$ cat src/rtl/pm_noc_fifo_rd_pkg.sv
// Shared definitions for both halves of the NoC-to-PM asynchronous FIFO:
// default geometry plus the Gray/binary pointer conversions.
package pm_noc_fifo_rd_pkg;

    localparam int NOC_ASYNC_FIFO_AWIDTH      = 3;
    localparam int NOC_ASYNC_FIFO_PACKET_SIZE = 32;
    localparam int PTR_FN_W                   = 32;

    typedef logic [PTR_FN_W-1:0] ptr_word_t;

    // Narrower pointers are zero-extended by the caller; leading zeros convert to zeros.
    function automatic ptr_word_t bin2gray(input ptr_word_t bin);
        return bin ^ (bin >> 1);
    endfunction

    function automatic ptr_word_t gray2bin(input ptr_word_t gray);
        ptr_word_t bin;
        bin = gray;
        for (int i = 1; i < PTR_FN_W; i++) begin
            bin = bin ^ (gray >> i);
        end
        return bin;
    endfunction

endpackage

$ cat src/rtl/pm_noc_fifo_rd_gray_sync.sv
// pm_gray_sync: multi-bit flop chain for a Gray-coded pointer crossing into
// the local clock domain; reusable on the write side for the read pointer.
module pm_gray_sync #(
    parameter int WIDTH  = 4,
    parameter int STAGES = 2
) (
    input  logic             clk_i,
    input  logic             rst_n_i,
    input  logic [WIDTH-1:0] d_i,
    output logic [WIDTH-1:0] q_o
);

    logic [WIDTH-1:0] sync_q [STAGES];
    logic [WIDTH-1:0] sync_d [STAGES];

    // Next-state of the chain: stage 0 takes the asynchronous input directly.
    always_comb begin
        sync_d[0] = d_i;
        for (int i = 1; i < STAGES; i++) begin
            sync_d[i] = sync_q[i-1];
        end
    end

    // Synchroniser flops with asynchronous clear.
    always_ff @(posedge clk_i or negedge rst_n_i) begin
        if (!rst_n_i) begin
            for (int i = 0; i < STAGES; i++) begin
                sync_q[i] <= {WIDTH{1'b0}};
            end
        end else begin
            for (int i = 0; i < STAGES; i++) begin
                sync_q[i] <= sync_d[i];
            end
        end
    end

    assign q_o = sync_q[STAGES-1];

endmodule

$ cat src/rtl/pm_noc_fifo_rd.sv
// PM-domain read half of the NoC-to-PM asynchronous FIFO: registered packet
// stream, Gray read pointer, fill level. Optional PM_NOC_FIFO_RD_PKTCNT_EN adds a packet counter.
module pm_noc_fifo_rd
    import pm_noc_fifo_rd_pkg::*;
#(
    parameter int AWIDTH      = NOC_ASYNC_FIFO_AWIDTH,
    parameter int PACKET_SIZE = NOC_ASYNC_FIFO_PACKET_SIZE,
    parameter int SYNC_STAGES = 2
) (
    input  logic                   clk_pm_i,
    input  logic                   reset_pm_n_i,
    input  logic [PACKET_SIZE-1:0] noc_fifo_pm_in_data_i,
    input  logic [AWIDTH:0]        noc_fifo_pm_in_waddr_i,
    output logic [AWIDTH:0]        noc_fifo_pm_in_raddr_o,
    output logic [PACKET_SIZE-1:0] pkt_data_o,
    output logic                   pkt_valid_o,
    input  logic                   pkt_ready_i,
    output logic                   fifo_empty_o,
    output logic [AWIDTH:0]        fifo_level_o,
    output logic [31:0]            pkt_count_o
);

    localparam int PW = AWIDTH + 1;

    logic [PW-1:0]          wsync_gray_s;
    logic [PW-1:0]          wsync_bin_s;
    logic [PW-1:0]          rd_ptr_inc_s;
    logic                   empty_s;
    logic                   load_s;

    logic [PW-1:0]          rd_ptr_bin_q, rd_ptr_bin_d;
    logic [PW-1:0]          raddr_q,      raddr_d;
    logic [PACKET_SIZE-1:0] pkt_data_q,   pkt_data_d;
    logic                   pkt_valid_q,  pkt_valid_d;
    logic [PW-1:0]          level_q,      level_d;

    pm_gray_sync #(
        .WIDTH  (PW),
        .STAGES (SYNC_STAGES)
    ) u_wptr_sync (
        .clk_i   (clk_pm_i),
        .rst_n_i (reset_pm_n_i),
        .d_i     (noc_fifo_pm_in_waddr_i),
        .q_o     (wsync_gray_s)
    );

    assign wsync_bin_s  = PW'(gray2bin(PTR_FN_W'(wsync_gray_s)));
    assign rd_ptr_inc_s = rd_ptr_bin_q + {{(PW-1){1'b0}}, 1'b1};
    assign empty_s      = (raddr_q == wsync_gray_s);
    assign load_s       = !empty_s && (!pkt_valid_q || pkt_ready_i);

    // Output register and read pointer next-state; a stall holds everything.
    always_comb begin
        rd_ptr_bin_d = rd_ptr_bin_q;
        raddr_d      = raddr_q;
        pkt_data_d   = pkt_data_q;
        pkt_valid_d  = pkt_valid_q;
        if (load_s) begin
            pkt_data_d   = noc_fifo_pm_in_data_i;
            pkt_valid_d  = 1'b1;
            rd_ptr_bin_d = rd_ptr_inc_s;
            raddr_d      = PW'(bin2gray(PTR_FN_W'(rd_ptr_inc_s)));
        end else if (pkt_ready_i) begin
            pkt_valid_d  = 1'b0;
        end else begin
            pkt_valid_d  = pkt_valid_q;
        end
    end

    // Modulo subtraction; the extra pointer MSB lets a full FIFO read as 2^AWIDTH.
    always_comb begin
        level_d = wsync_bin_s - rd_ptr_bin_q;
    end

    // Pointer, packet and level flops.
    always_ff @(posedge clk_pm_i or negedge reset_pm_n_i) begin
        if (!reset_pm_n_i) begin
            rd_ptr_bin_q <= {PW{1'b0}};
            raddr_q      <= {PW{1'b0}};
            pkt_data_q   <= {PACKET_SIZE{1'b0}};
            pkt_valid_q  <= 1'b0;
            level_q      <= {PW{1'b0}};
        end else begin
            rd_ptr_bin_q <= rd_ptr_bin_d;
            raddr_q      <= raddr_d;
            pkt_data_q   <= pkt_data_d;
            pkt_valid_q  <= pkt_valid_d;
            level_q      <= level_d;
        end
    end

`ifdef PM_NOC_FIFO_RD_PKTCNT_EN
    logic [31:0] pkt_count_q, pkt_count_d;

    // Counts handshakes; wraps naturally at 32 bits.
    always_comb begin
        if (pkt_valid_q && pkt_ready_i) begin
            pkt_count_d = pkt_count_q + 32'd1;
        end else begin
            pkt_count_d = pkt_count_q;
        end
    end

    // Accepted-packet counter flop.
    always_ff @(posedge clk_pm_i or negedge reset_pm_n_i) begin
        if (!reset_pm_n_i) begin
            pkt_count_q <= 32'h0;
        end else begin
            pkt_count_q <= pkt_count_d;
        end
    end

    assign pkt_count_o = pkt_count_q;
`else
    assign pkt_count_o = 32'h0;
`endif

    assign noc_fifo_pm_in_raddr_o = raddr_q;
    assign pkt_data_o             = pkt_data_q;
    assign pkt_valid_o            = pkt_valid_q;
    assign fifo_level_o           = level_q;
    assign fifo_empty_o           = empty_s;

endmodule

$ cat config.mk
export PLATFORM = ihp-sg13g2
export DESIGN_NAME = pm_noc_fifo_rd
export DESIGN_NICKNAME = d
export VERILOG_FILES = /design/src/rtl/pm_noc_fifo_rd_pkg.sv /design/src/rtl/pm_noc_fifo_rd_gray_sync.sv /design/src/rtl/pm_noc_fifo_rd.sv
export SDC_FILE = /design/constraint.sdc
export NUM_CORES = 1
export LEC_CHECK = 0
export ABC_AREA = 1
export CAP_MARGIN = 10
export CORE_AREA = 22 22 140 143
export CTS_BUF_LIST = sg13g2_buf_8
export DETAILED_ROUTE_END_ITERATION = 8
export DIE_AREA = 0 0 162 165
export DONT_BUFFER_PORTS = 1
export PLACE_DENSITY = 0.49
export REMOVE_ABC_BUFFERS = 1
export SYNTH_ARGS = -nofsm -noshare
export SYNTH_HDL_FRONTEND = slang
export SYNTH_SLANG_ARGS = --single-unit
$ cat constraint.sdc
create_clock -name clk_pm_i -period 1.6 [get_ports clk_pm_i]
set_clock_uncertainty 0.15 [all_clocks]
set_input_delay 0.24 -clock clk_pm_i [delete_from_list [all_inputs] [get_ports clk_pm_i]]
set_output_delay 0.24 -clock clk_pm_i [all_outputs]
set_load 0.005 [all_outputs]
==> flow_summary.ini, run 1 <==
[status]
outcome = completed

[hold_path]
hold_path.class = in -> async

[sta]
fin_setup_tns_ns = 0
slew_violations = 0
relSlewSlack_pct = 94.44
setup_violations = 0
period_needed_ns = 1.380
finalHoldWorstSlack_ns = 0.01695
rsz0062_at_grt = false
max_freq_mhz = 724.6
drv_fanout = 0
tightest_slew_ns = 0.1394
finalCritPeriodShare_pct = 86.25
hold_viol = 0

[power]
power.share.switching_pct = 20.52
seqPwrFrac_pct = 64.4
combPwrFrac_pct = 16.1
power.density_nw_per_um2 = 876.6
p_leak_uw = 0.6142
irDropWorstVdd_uv = 7622
power.total_uw = 3825
p_clk_share_pct = 19.5
p_int_uw = 3040
p_switching_uw = 784.8

[synth]
ys_seq_elements = 52
synthesis.area_um2 = 4072
synth_cell_types = 20
yosysSeqAreaShare_pct = 62.57
yosysTopAreaCell = dfrbpq_1
synth_area_leaders = dfrbpq_1 63%, mux2_1 14%, buf_1 5.9%
syn_inst = 185
yosysWarnings = 1
synth_area_per_cell_um2 = 22.01
synth_top_area_share_pct = 62.57

[routing]
wirelength_mm = 7.563
route.detailed.drc = 0
drt-wirelength-per-cell_um = 36.89
ant_nets = 0
vias = 1103
viasPerCell = 5.380
drt_iter0_drc = 47
drt-pass1-iter-count = 4

[floorplanning]
dieWidth_um = 162
design.core.area_um2 = 13780
die-area_um2 = 26730
pin_count = 113
initial_core_util_pct = 29.55
dieHeight_um = 165
placementRows = 31
well_tap_count = 0

[clock_tree]
cts_sinks = 52
ctsResizeCount = 0
clockRootBuffer = buf_8
path_clk_slew_ns = 0.03
cts_tree = done
clock_path_buffers = 2
clock_latency_ns = 0.18
htreeDepth = 3
numCtsBuffers = 9

[cells_and_area]
nets = 242
instances_no_fill = 205
n_antenna_cell = 0
fillers = 883
area_delta_synth_final_pct = 7.175
drive_gt1_share_pct = 11.71

[placed_design]
hpwl_mm = 6.025
place_congestion = 0.5264
post-place-cells = 188
port_buffers = 0

[critical_path]
path_delay_family = simple AND/OR/NAND/NOR gates
crit_chain = xor2_1, nor2_1, and3_2, inv_2, nand2_2, buf_2, inv_1, nand3b_1, o21ai_1
cp.arrival_ns = 1.27
critPathRequiredTime_ns = 1.49
crit_path_max_incr_delay_ns = 0.23
critPathSlowestCell = dfrbpq_1
cp-end-kind = flop
critPathBufInv = 3
cp_max_fo = 7
crit_type = reg -> reg
start_kind = flop

[global_route]
grt_antenna_before_repair = 0
grt_overflow = 0
grt_max_degree = 53
grt_pass1_wl_mm = 10.62
grt_use_total_pct = 3.911
grt_pass1_vias = 1280

[job]
timing.max_cap.violations = 0
-- cells in the final DEF (no fill, tap or decap), types with 2 or more instances in the layout --
master         instances
a21oi_1                2
buf_1                  5
buf_2                  2
buf_8                 11
dfrbpq_1              52
dlygate4sd3_1          4
inv_1                 14
mux2_1                32
nand2_1               12
nand2_2                7
nand2b_1               2
nand3_1                4
nand3b_1               2
nor2_1                 3
o21ai_1                5
tielo                 32
xnor2_1                8
xor2_1                 4
-- logic make-up (layout without fill, tap and decap cells) --
logic type,count (synthesis),in the layout,synth area share (%)
DFF,52,52,62.57
buffers and inverters,48,37,9.715
and+or+nand+nor,33,33,7.442
muxes,32,32,14.26
xor gates and xnor gates,12,12,4.278
AOI/OAI and AO/OA,7,7,1.560
other,1,32,0.1783
-- timing repair --
| item | 4_1_cts | 5_1_grt |
|---|---|---|
| setup buffers | 0 | 0 |
| hold buffers | 4 | 0 |
| endpoints found under the hold margin | 4 | 0 |
-- sequential cells by signal, summed over array words and instances, names as in the netlist --
register                count
pkt_data_o                 32
pkt_valid_o                 1
u_wptr_sync.sync_d          4
u_wptr_sync.q_o             4
rd_ptr_bin_q                4
noc_fifo_pm_in_raddr_o      3
fifo_level_o                4
-- path summary, 6_finish.rpt --
path                                                  from                      endpoint  slack (ns)  cells past startpoint
max                            rd_ptr_bin_q[3]$_DFFE_PN0P_   rd_ptr_bin_q[2]$_DFFE_PN0P_        0.22                      9
min                                           reset_pm_n_i     pkt_data_o[2]$_DFFE_PN0P_        0.02                      0
max reg2reg                    rd_ptr_bin_q[3]$_DFFE_PN0P_   rd_ptr_bin_q[2]$_DFFE_PN0P_        0.22                      9
min reg2reg                u_wptr_sync.sync_d[3]$_DFF_PN0_  u_wptr_sync.q_o[3]$_DFF_PN0_        0.05                      0
max in group asynchronous                     reset_pm_n_i  u_wptr_sync.q_o[3]$_DFF_PN0_        1.26                      0
min in group clk_pm_i             noc_fifo_pm_in_data_i[6]     pkt_data_o[6]$_DFFE_PN0P_        0.04                      1
-- stage by stage --
step / setup slack, ns / instance area (um2) / utilization, %
finish: 0.2199 / 4364 / 31.67
global route: 0.07014 / 4364 / 31.67
CTS: 0.1730 / 4364 / 31.67
detailed placement: 0.1862 / 4064 / 29.49
global placement: 0.2280 / 4064 / 29.49
floorplan: 0.03610 / 3963 / -
-- layout make-up --
type	count	area, um2	share of cell area (%)
Clock buffer	9	212.3	4.865
Multi-Input combinational cell	84	1121	25.70
Inverter	11	61.69	1.414
Timing Repair Buffer	13	166.9	3.825
Tie cell	32	232.2	5.322
Clock inverter	4	21.77	0.4990
Sequential cell	52	2547	58.38
-- Yosys cell counts --
library cell	n
xor2_1	4
nand2b_2	1
buf_8	4
inv_1	10
nand2_1	12
inv_2	1
tielo	1
xnor2_1	8
nand2_2	7
and3_2	1
nand2b_1	2
buf_1	33
nor2_2	1
nor2_1	3
nand3_1	4
a21oi_1	2
o21ai_1	5
nand3b_1	2
mux2_1	32
dfrbpq_1	52
-- layer usage --
| metal | vias up | track usage [%] | wire length (um) |
|---|---|---|---|
| Metal3 | 4 | 6.089 | 3264 |
| Metal5 | - | 0 | 0 |
| Metal2 | 481 | 10.07 | 4260 |
| Metal4 | 0 | 0 | 39 |
| Metal1 | 618 | - | - |
-- power groups by stage --
stage	registers, uW	logic (uW)	clock network [uW]
after global placement	2510	611	0
final	2460	616	747
after detailed placement	2510	614	0
after CTS	2490	618	777
after floorplan	2400	498	0
after global routing	2520	691	825
-- worst register-to-register path, stage by stage (launching register included) --
cell and delay (ns):
dfrbpq_1 0.23, xor2_1 0.17, nor2_1 0.06, and3_2 0.11, inv_2 0.03, nand2_2 0.10, buf_2 0.16, inv_1 0.10
nand3b_1 0.09, o21ai_1 0.05
Power figures use the tool's default switching activity.
==> inputs of run 2 (changes only) <==
--- a/config.mk
+++ b/config.mk
@@ -7,13 +7,14 @@
 export LEC_CHECK = 0
 export ABC_AREA = 1
 export CAP_MARGIN = 10
-export CORE_AREA = 22 22 140 143
+export CORE_AREA = 22 22 141 144
 export CTS_BUF_LIST = sg13g2_buf_8
 export DETAILED_ROUTE_END_ITERATION = 8
-export DIE_AREA = 0 0 162 165
+export DIE_AREA = 0 0 163 166
 export DONT_BUFFER_PORTS = 1
 export PLACE_DENSITY = 0.49
 export REMOVE_ABC_BUFFERS = 1
 export SYNTH_ARGS = -nofsm -noshare
 export SYNTH_HDL_FRONTEND = slang
+export SYNTH_HIERARCHICAL = 1
 export SYNTH_SLANG_ARGS = --single-unit
==> flow_summary.ini, run 2 <==
[cells_and_area]
n_antenna_cell = 0
fillers = 924
multi_input_area_um2 = 1132
nets = 238
register_area_um2 = 2547
layout_common_cells = 52 x dfrbpq_1, 32 x tielo, 29 x mux2_1
layout_commonest_cell = dfrbpq_1
largest_register_ffs = 32
fin_util_pct = 30.36
area_delta_synth_final_pct = 4.987
drive_gt1_share_pct = 12.44

[clock_tree]
clockRootBuffer = buf_8
clock_path_buffers = 2
path_clk_slew_ns = 0.03
clock_latency_ns = 0.18
postCtsSetupRepairBufs = 0
htreeDepth = 3
cts_sinks = 52
numCtsBuffers = 9
ctsResizeCount = 0
cts_tree = done

[sta]
finalHoldWorstSlack_ns = 0.01492
tightest_slew_ns = 0.1529
fin_setup_tns_ns = 0
fin_ws_ns = 0.1997
setup_violations = 0
slew_violations = 0
relSlewSlack_pct = 93.90
finalCritPeriodShare_pct = 87.52
rsz0062_at_grt = false
period_needed_ns = 1.400
hold_viol = 0
max_freq_mhz = 714.1
drv_fanout = 0

[job]
timing.max_cap.violations = 0

[critical_path]
cp-end-kind = flop
rr_startpoint = u_wptr_sync/q_o[3]$_DFF_PN0_
critPathRequiredTime_ns = 1.51
cp_max_fo = 8
cp.arrival_ns = 1.31
crit_path_max_incr_delay_ns = 0.20
worstReg2RegEnd = pkt_data_o[8]$_DFFE_PN0P_
r2r_setup_slack_ns = 0.20
crit_chain = xor2_1, nor2_1, and3_2, nand2b_2, buf_8, buf_4, mux2_2
critPathSlowestCell = dfrbpq_1
crit_type = reg -> reg
r2r.worst_path.cells = 7
start_kind = flop

[routing]
drt_iter0_drc = 29
viasPerCell = 5.289
ant_nets = 0
route.detailed.drc = 0
wirelength_mm = 7.216
drt-pass1-iter-count = 2
vias = 1063
drt-wirelength-per-cell_um = 35.90

[floorplanning]
die-area_um2 = 27060
dieWidth_um = 163
design.core.area_um2 = 14340
dieHeight_um = 166
well_tap_count = 0
placementRows = 32
pin_count = 113
initial_core_util_pct = 28.92

[synth]
synth_cell_types = 20
synth_most_common_cell = dfrbpq_1
synth_area_per_cell_um2 = 22.67
yosysSeqAreaShare_pct = 61.42
synthFlopType = dfrbpq_1
syn_inst = 183
synth_top_area_share_pct = 61.42
synthesis.area_um2 = 4148
ys_seq_elements = 52
synth_area_leaders = dfrbpq_1 61%, mux2_1 13%, buf_1 5.8%
yosysTopAreaCell = dfrbpq_1
synth_common_cells = 52 x dfrbpq_1, 33 x buf_1, 29 x mux2_1
yosysWarnings = 4

[global_route]
grt_max_degree = 53
grt_use_total_pct = 3.743
grt_antenna_before_repair = 0
grt_pass1_vias = 1227
grt_overflow = 0
grt_pass1_wl_mm = 10.38

[placed_design]
place_congestion = 0.5370
port_buffers = 0
hpwl_mm = 5.726
pre_cts_slack_ns = 0.1881

[power]
power.density_nw_per_um2 = 870.4
irDropWorstVdd_uv = 7763
p_leak_uw = 0.6487

[status]
outcome = completed

[hold_path]
hold_path.class = in -> async
[run 2: layer usage]
layer | track usage, % | wire [um]
Metal5 | 0 | 0
Metal2 | 8.980 | 3943
Metal3 | 6.263 | 3273
Metal4 | 0 | 0
[run 2: what timing repair did]
item	4_1_cts	5_1_grt
endpoints found under the setup margin	0	0
endpoints found under the hold margin	4	0
hold buffers	4	0
[run 2: per-stage QoR]
step | power [uW] | cells | area (um2)
floorplan | 2879 | 176 | 3950
global placement | 3086 | 184 | 4055
detailed placement | 3088 | 184 | 4055
CTS | 3854 | 201 | 4355
global route | 3995 | 201 | 4355
finish | 3790 | 201 | 4355
[run 2: kinds of logic (layout without fill, tap and decap cells)]
family	Yosys count	count (layout)	share of synthesized area, %
DFF	52	52	61.42
buffers and inverters	45	32	11.11
and+or+nand+nor	34	34	7.437
muxes	32	32	14.13
xor gates and xnor gates	12	12	4.199
AOI/OAI and AO/OA	7	7	1.531
other	1	32	0.1750
[run 2: final cells by class]
type	instances	share of cell area [%]
Sequential cell	52	58.50
Multi-Input combinational cell	85	26.00
Tie cell	32	5.333
Clock buffer	9	4.875
Timing Repair Buffer	12	3.917
Inverter	7	0.8750
Clock inverter	4	0.5000
[run 2: critical path, delay by kind of cell, from the launching register on]
family / cells / cell delay, ns
xor+xnor: 1 / 0.13
simple gates: 3 / 0.39
buf+inv: 2 / 0.24
mux: 1 / 0.18
flops: 1 / 0.20
[run 2: power by group]
| group | internal [uW] | switching (uW) |
|---|---|---|
| Sequential | 2260 | 195 |
| Clock | 422 | 320 |
| Combinational | 354 | 243 |
[run 2: how the worst max path moves through the flow]
stage | cells after the start | start | end
after floorplan | 6 | rd_ptr_bin_q[3]$_DFFE_PN0P_ | rd_ptr_bin_q[3]$_DFFE_PN0P_
after global placement | 7 | noc_fifo_pm_in_raddr_o[1]$_DFFE_PN0P_ | pkt_data_o[8]$_DFFE_PN0P_
after detailed placement | 7 | u_wptr_sync/q_o[3]$_DFF_PN0_ | pkt_data_o[18]$_DFFE_PN0P_
after CTS | 7 | u_wptr_sync/q_o[3]$_DFF_PN0_ | pkt_data_o[8]$_DFFE_PN0P_
after global routing | 7 | u_wptr_sync/q_o[3]$_DFF_PN0_ | pkt_data_o[22]$_DFFE_PN0P_
final | 7 | u_wptr_sync/q_o[3]$_DFF_PN0_ | pkt_data_o[8]$_DFFE_PN0P_
==> inputs of run 3 (changes only) <==
--- a/config.mk
+++ b/config.mk
@@ -7,12 +7,12 @@
 export LEC_CHECK = 0
 export ABC_AREA = 1
 export CAP_MARGIN = 10
-export CORE_AREA = 22 22 141 144
+export CORE_AREA = 22 22 107 110
 export CTS_BUF_LIST = sg13g2_buf_8
 export DETAILED_ROUTE_END_ITERATION = 8
-export DIE_AREA = 0 0 163 166
+export DIE_AREA = 0 0 129 132
 export DONT_BUFFER_PORTS = 1
-export PLACE_DENSITY = 0.49
+export PLACE_DENSITY = 0.83
 export REMOVE_ABC_BUFFERS = 1
 export SYNTH_ARGS = -nofsm -noshare
 export SYNTH_HDL_FRONTEND = slang
==> flow_summary.ini, run 3 (synthesis gave the netlist of run 2 again) <==
[status]
outcome = completed

[critical_path]
cp_max_fo = 8
cp-end-kind = flop
start_kind = flop
cp.arrival_ns = 1.34
crit_type = reg -> reg
critPathRequiredTime_ns = 1.50
r2r_setup_slack_ns = 0.16

[clock_tree]
cts_sinks = 52
clock_latency_ns = 0.17
cts_tree = done
path_clk_slew_ns = 0.03
numCtsBuffers = 9
htreeDepth = 3
clockRootBuffer = buf_8
clock_path_buffers = 2

[sta]
period_needed_ns = 1.436
relSlewSlack_pct = 92.29
fin_setup_tns_ns = 0
drv_fanout = 0
finalCritPeriodShare_pct = 89.72
setup_violations = 0
slew_violations = 0
tightest_slew_ns = 0.1933
finalHoldWorstSlack_ns = 0.02094
hold_viol = 0
max_freq_mhz = 696.6
rsz0062_at_grt = false

[floorplanning]
placementRows = 23
dieWidth_um = 129
pin_count = 113
well_tap_count = 0
design.core.area_um2 = 7345
initial_core_util_pct = 56.47
die-area_um2 = 17030
dieHeight_um = 132

[routing]
drt_iter0_drc = 45
route.detailed.drc = 0
drt-wirelength-per-cell_um = 35.11
vias = 1099
viasPerCell = 5.495
ant_nets = 0
drt-pass1-iter-count = 4
wirelength_mm = 7.022

[placed_design]
port_buffers = 0
hpwl_mm = 5.819
place_congestion = 0.6057

[global_route]
grt_pass1_wl_mm = 10.00
grt_max_degree = 53
grt_overflow = 0
grt_pass1_vias = 1221
grt_use_total_pct = 5.768
grt_antenna_before_repair = 0

[cells_and_area]
drive_gt1_share_pct = 12.00
n_antenna_cell = 0
layout_common_cells = 52 x dfrbpq_1, 32 x tielo, 29 x mux2_1
layout_commonest_cell = dfrbpq_1
largest_register_ffs = 32
nets = 237
area_delta_synth_final_pct = 4.856

[job]
timing.max_cap.violations = 0

[power]
power.density_nw_per_um2 = 869.7
p_leak_uw = 0.2199
power.total_uw = 3782
irDropWorstVdd_uv = 4449

[hold_path]
hold_path.class = in -> async
-- run 3: changes by cell type in the layout (fill, tap and decap cells not counted), sizes merged --
cell	change
buf	-1
-- run 3: final timing paths --
kind / start / end / cells after the start
max: u_wptr_sync/q_o[3]$_DFF_PN0_ / pkt_data_o[3]$_DFFE_PN0P_ / 6
min: reset_pm_n_i / pkt_data_o[7]$_DFFE_PN0P_ / 0
max reg2reg: u_wptr_sync/q_o[3]$_DFF_PN0_ / pkt_data_o[3]$_DFFE_PN0P_ / 6
min reg2reg: u_wptr_sync/sync_d[1]$_DFF_PN0_ / u_wptr_sync/q_o[1]$_DFF_PN0_ / 0
max in group asynchronous: reset_pm_n_i / pkt_valid_o$_DFFE_PN0P_ / 0
min in group clk_pm_i: u_wptr_sync/sync_d[1]$_DFF_PN0_ / u_wptr_sync/q_o[1]$_DFF_PN0_ / 0
-- run 3: metrics by stage --
stage          instances  area [um2]  setup WS [ns]  util [%]
6_report             200        4349         0.1645     59.21
5_1_grt              200        4349        0.06858     59.21
4_1_cts              200        4349         0.1488     59.21
3_5_place_dp         183        4050         0.1462     55.14
3_3_place_gp         183        4050         0.2089     55.14
2_1_floorplan        176        3950       0.004993         -
-- run 3: report_power, final --
group | internal [uW] | switching, uW
Combinational | 354 | 253
Sequential | 2260 | 204
Clock | 421 | 294
Total | 3030 | 750
-- run 3: what timing repair did --
action,CTS,global route
resized for setup,0,0
hold buffers,4,0
setup buffers,0,0
endpoints found under the hold margin,4,0
-- run 3: cell type report --
type	instances	area [um2]
clock inverter	4	21.77
clock buffer	9	212.3
fill	350	2996
sequential	52	2547
multi-input combinational	85	1132
tie	32	232.2
inverter	7	38.10
timing repair buffer	11	165.1
-- run 3: worst max-delay path: stages (launching register included) --
cell and delay [ns]:
dfrbpq_1 0.19, xor2_1 0.13, nor2_1 0.10, and3_2 0.16, nand2b_2 0.16, buf_1 0.22
mux2_1 0.21
-- run 3: metal layers --
metal   wire (um)  GRT usage (%)  vias up
Metal2       3558          13.64      489
Metal5          0              0        -
Metal4         18              0        0
Metal3       3445          9.807        6
Metal1          -              -      604
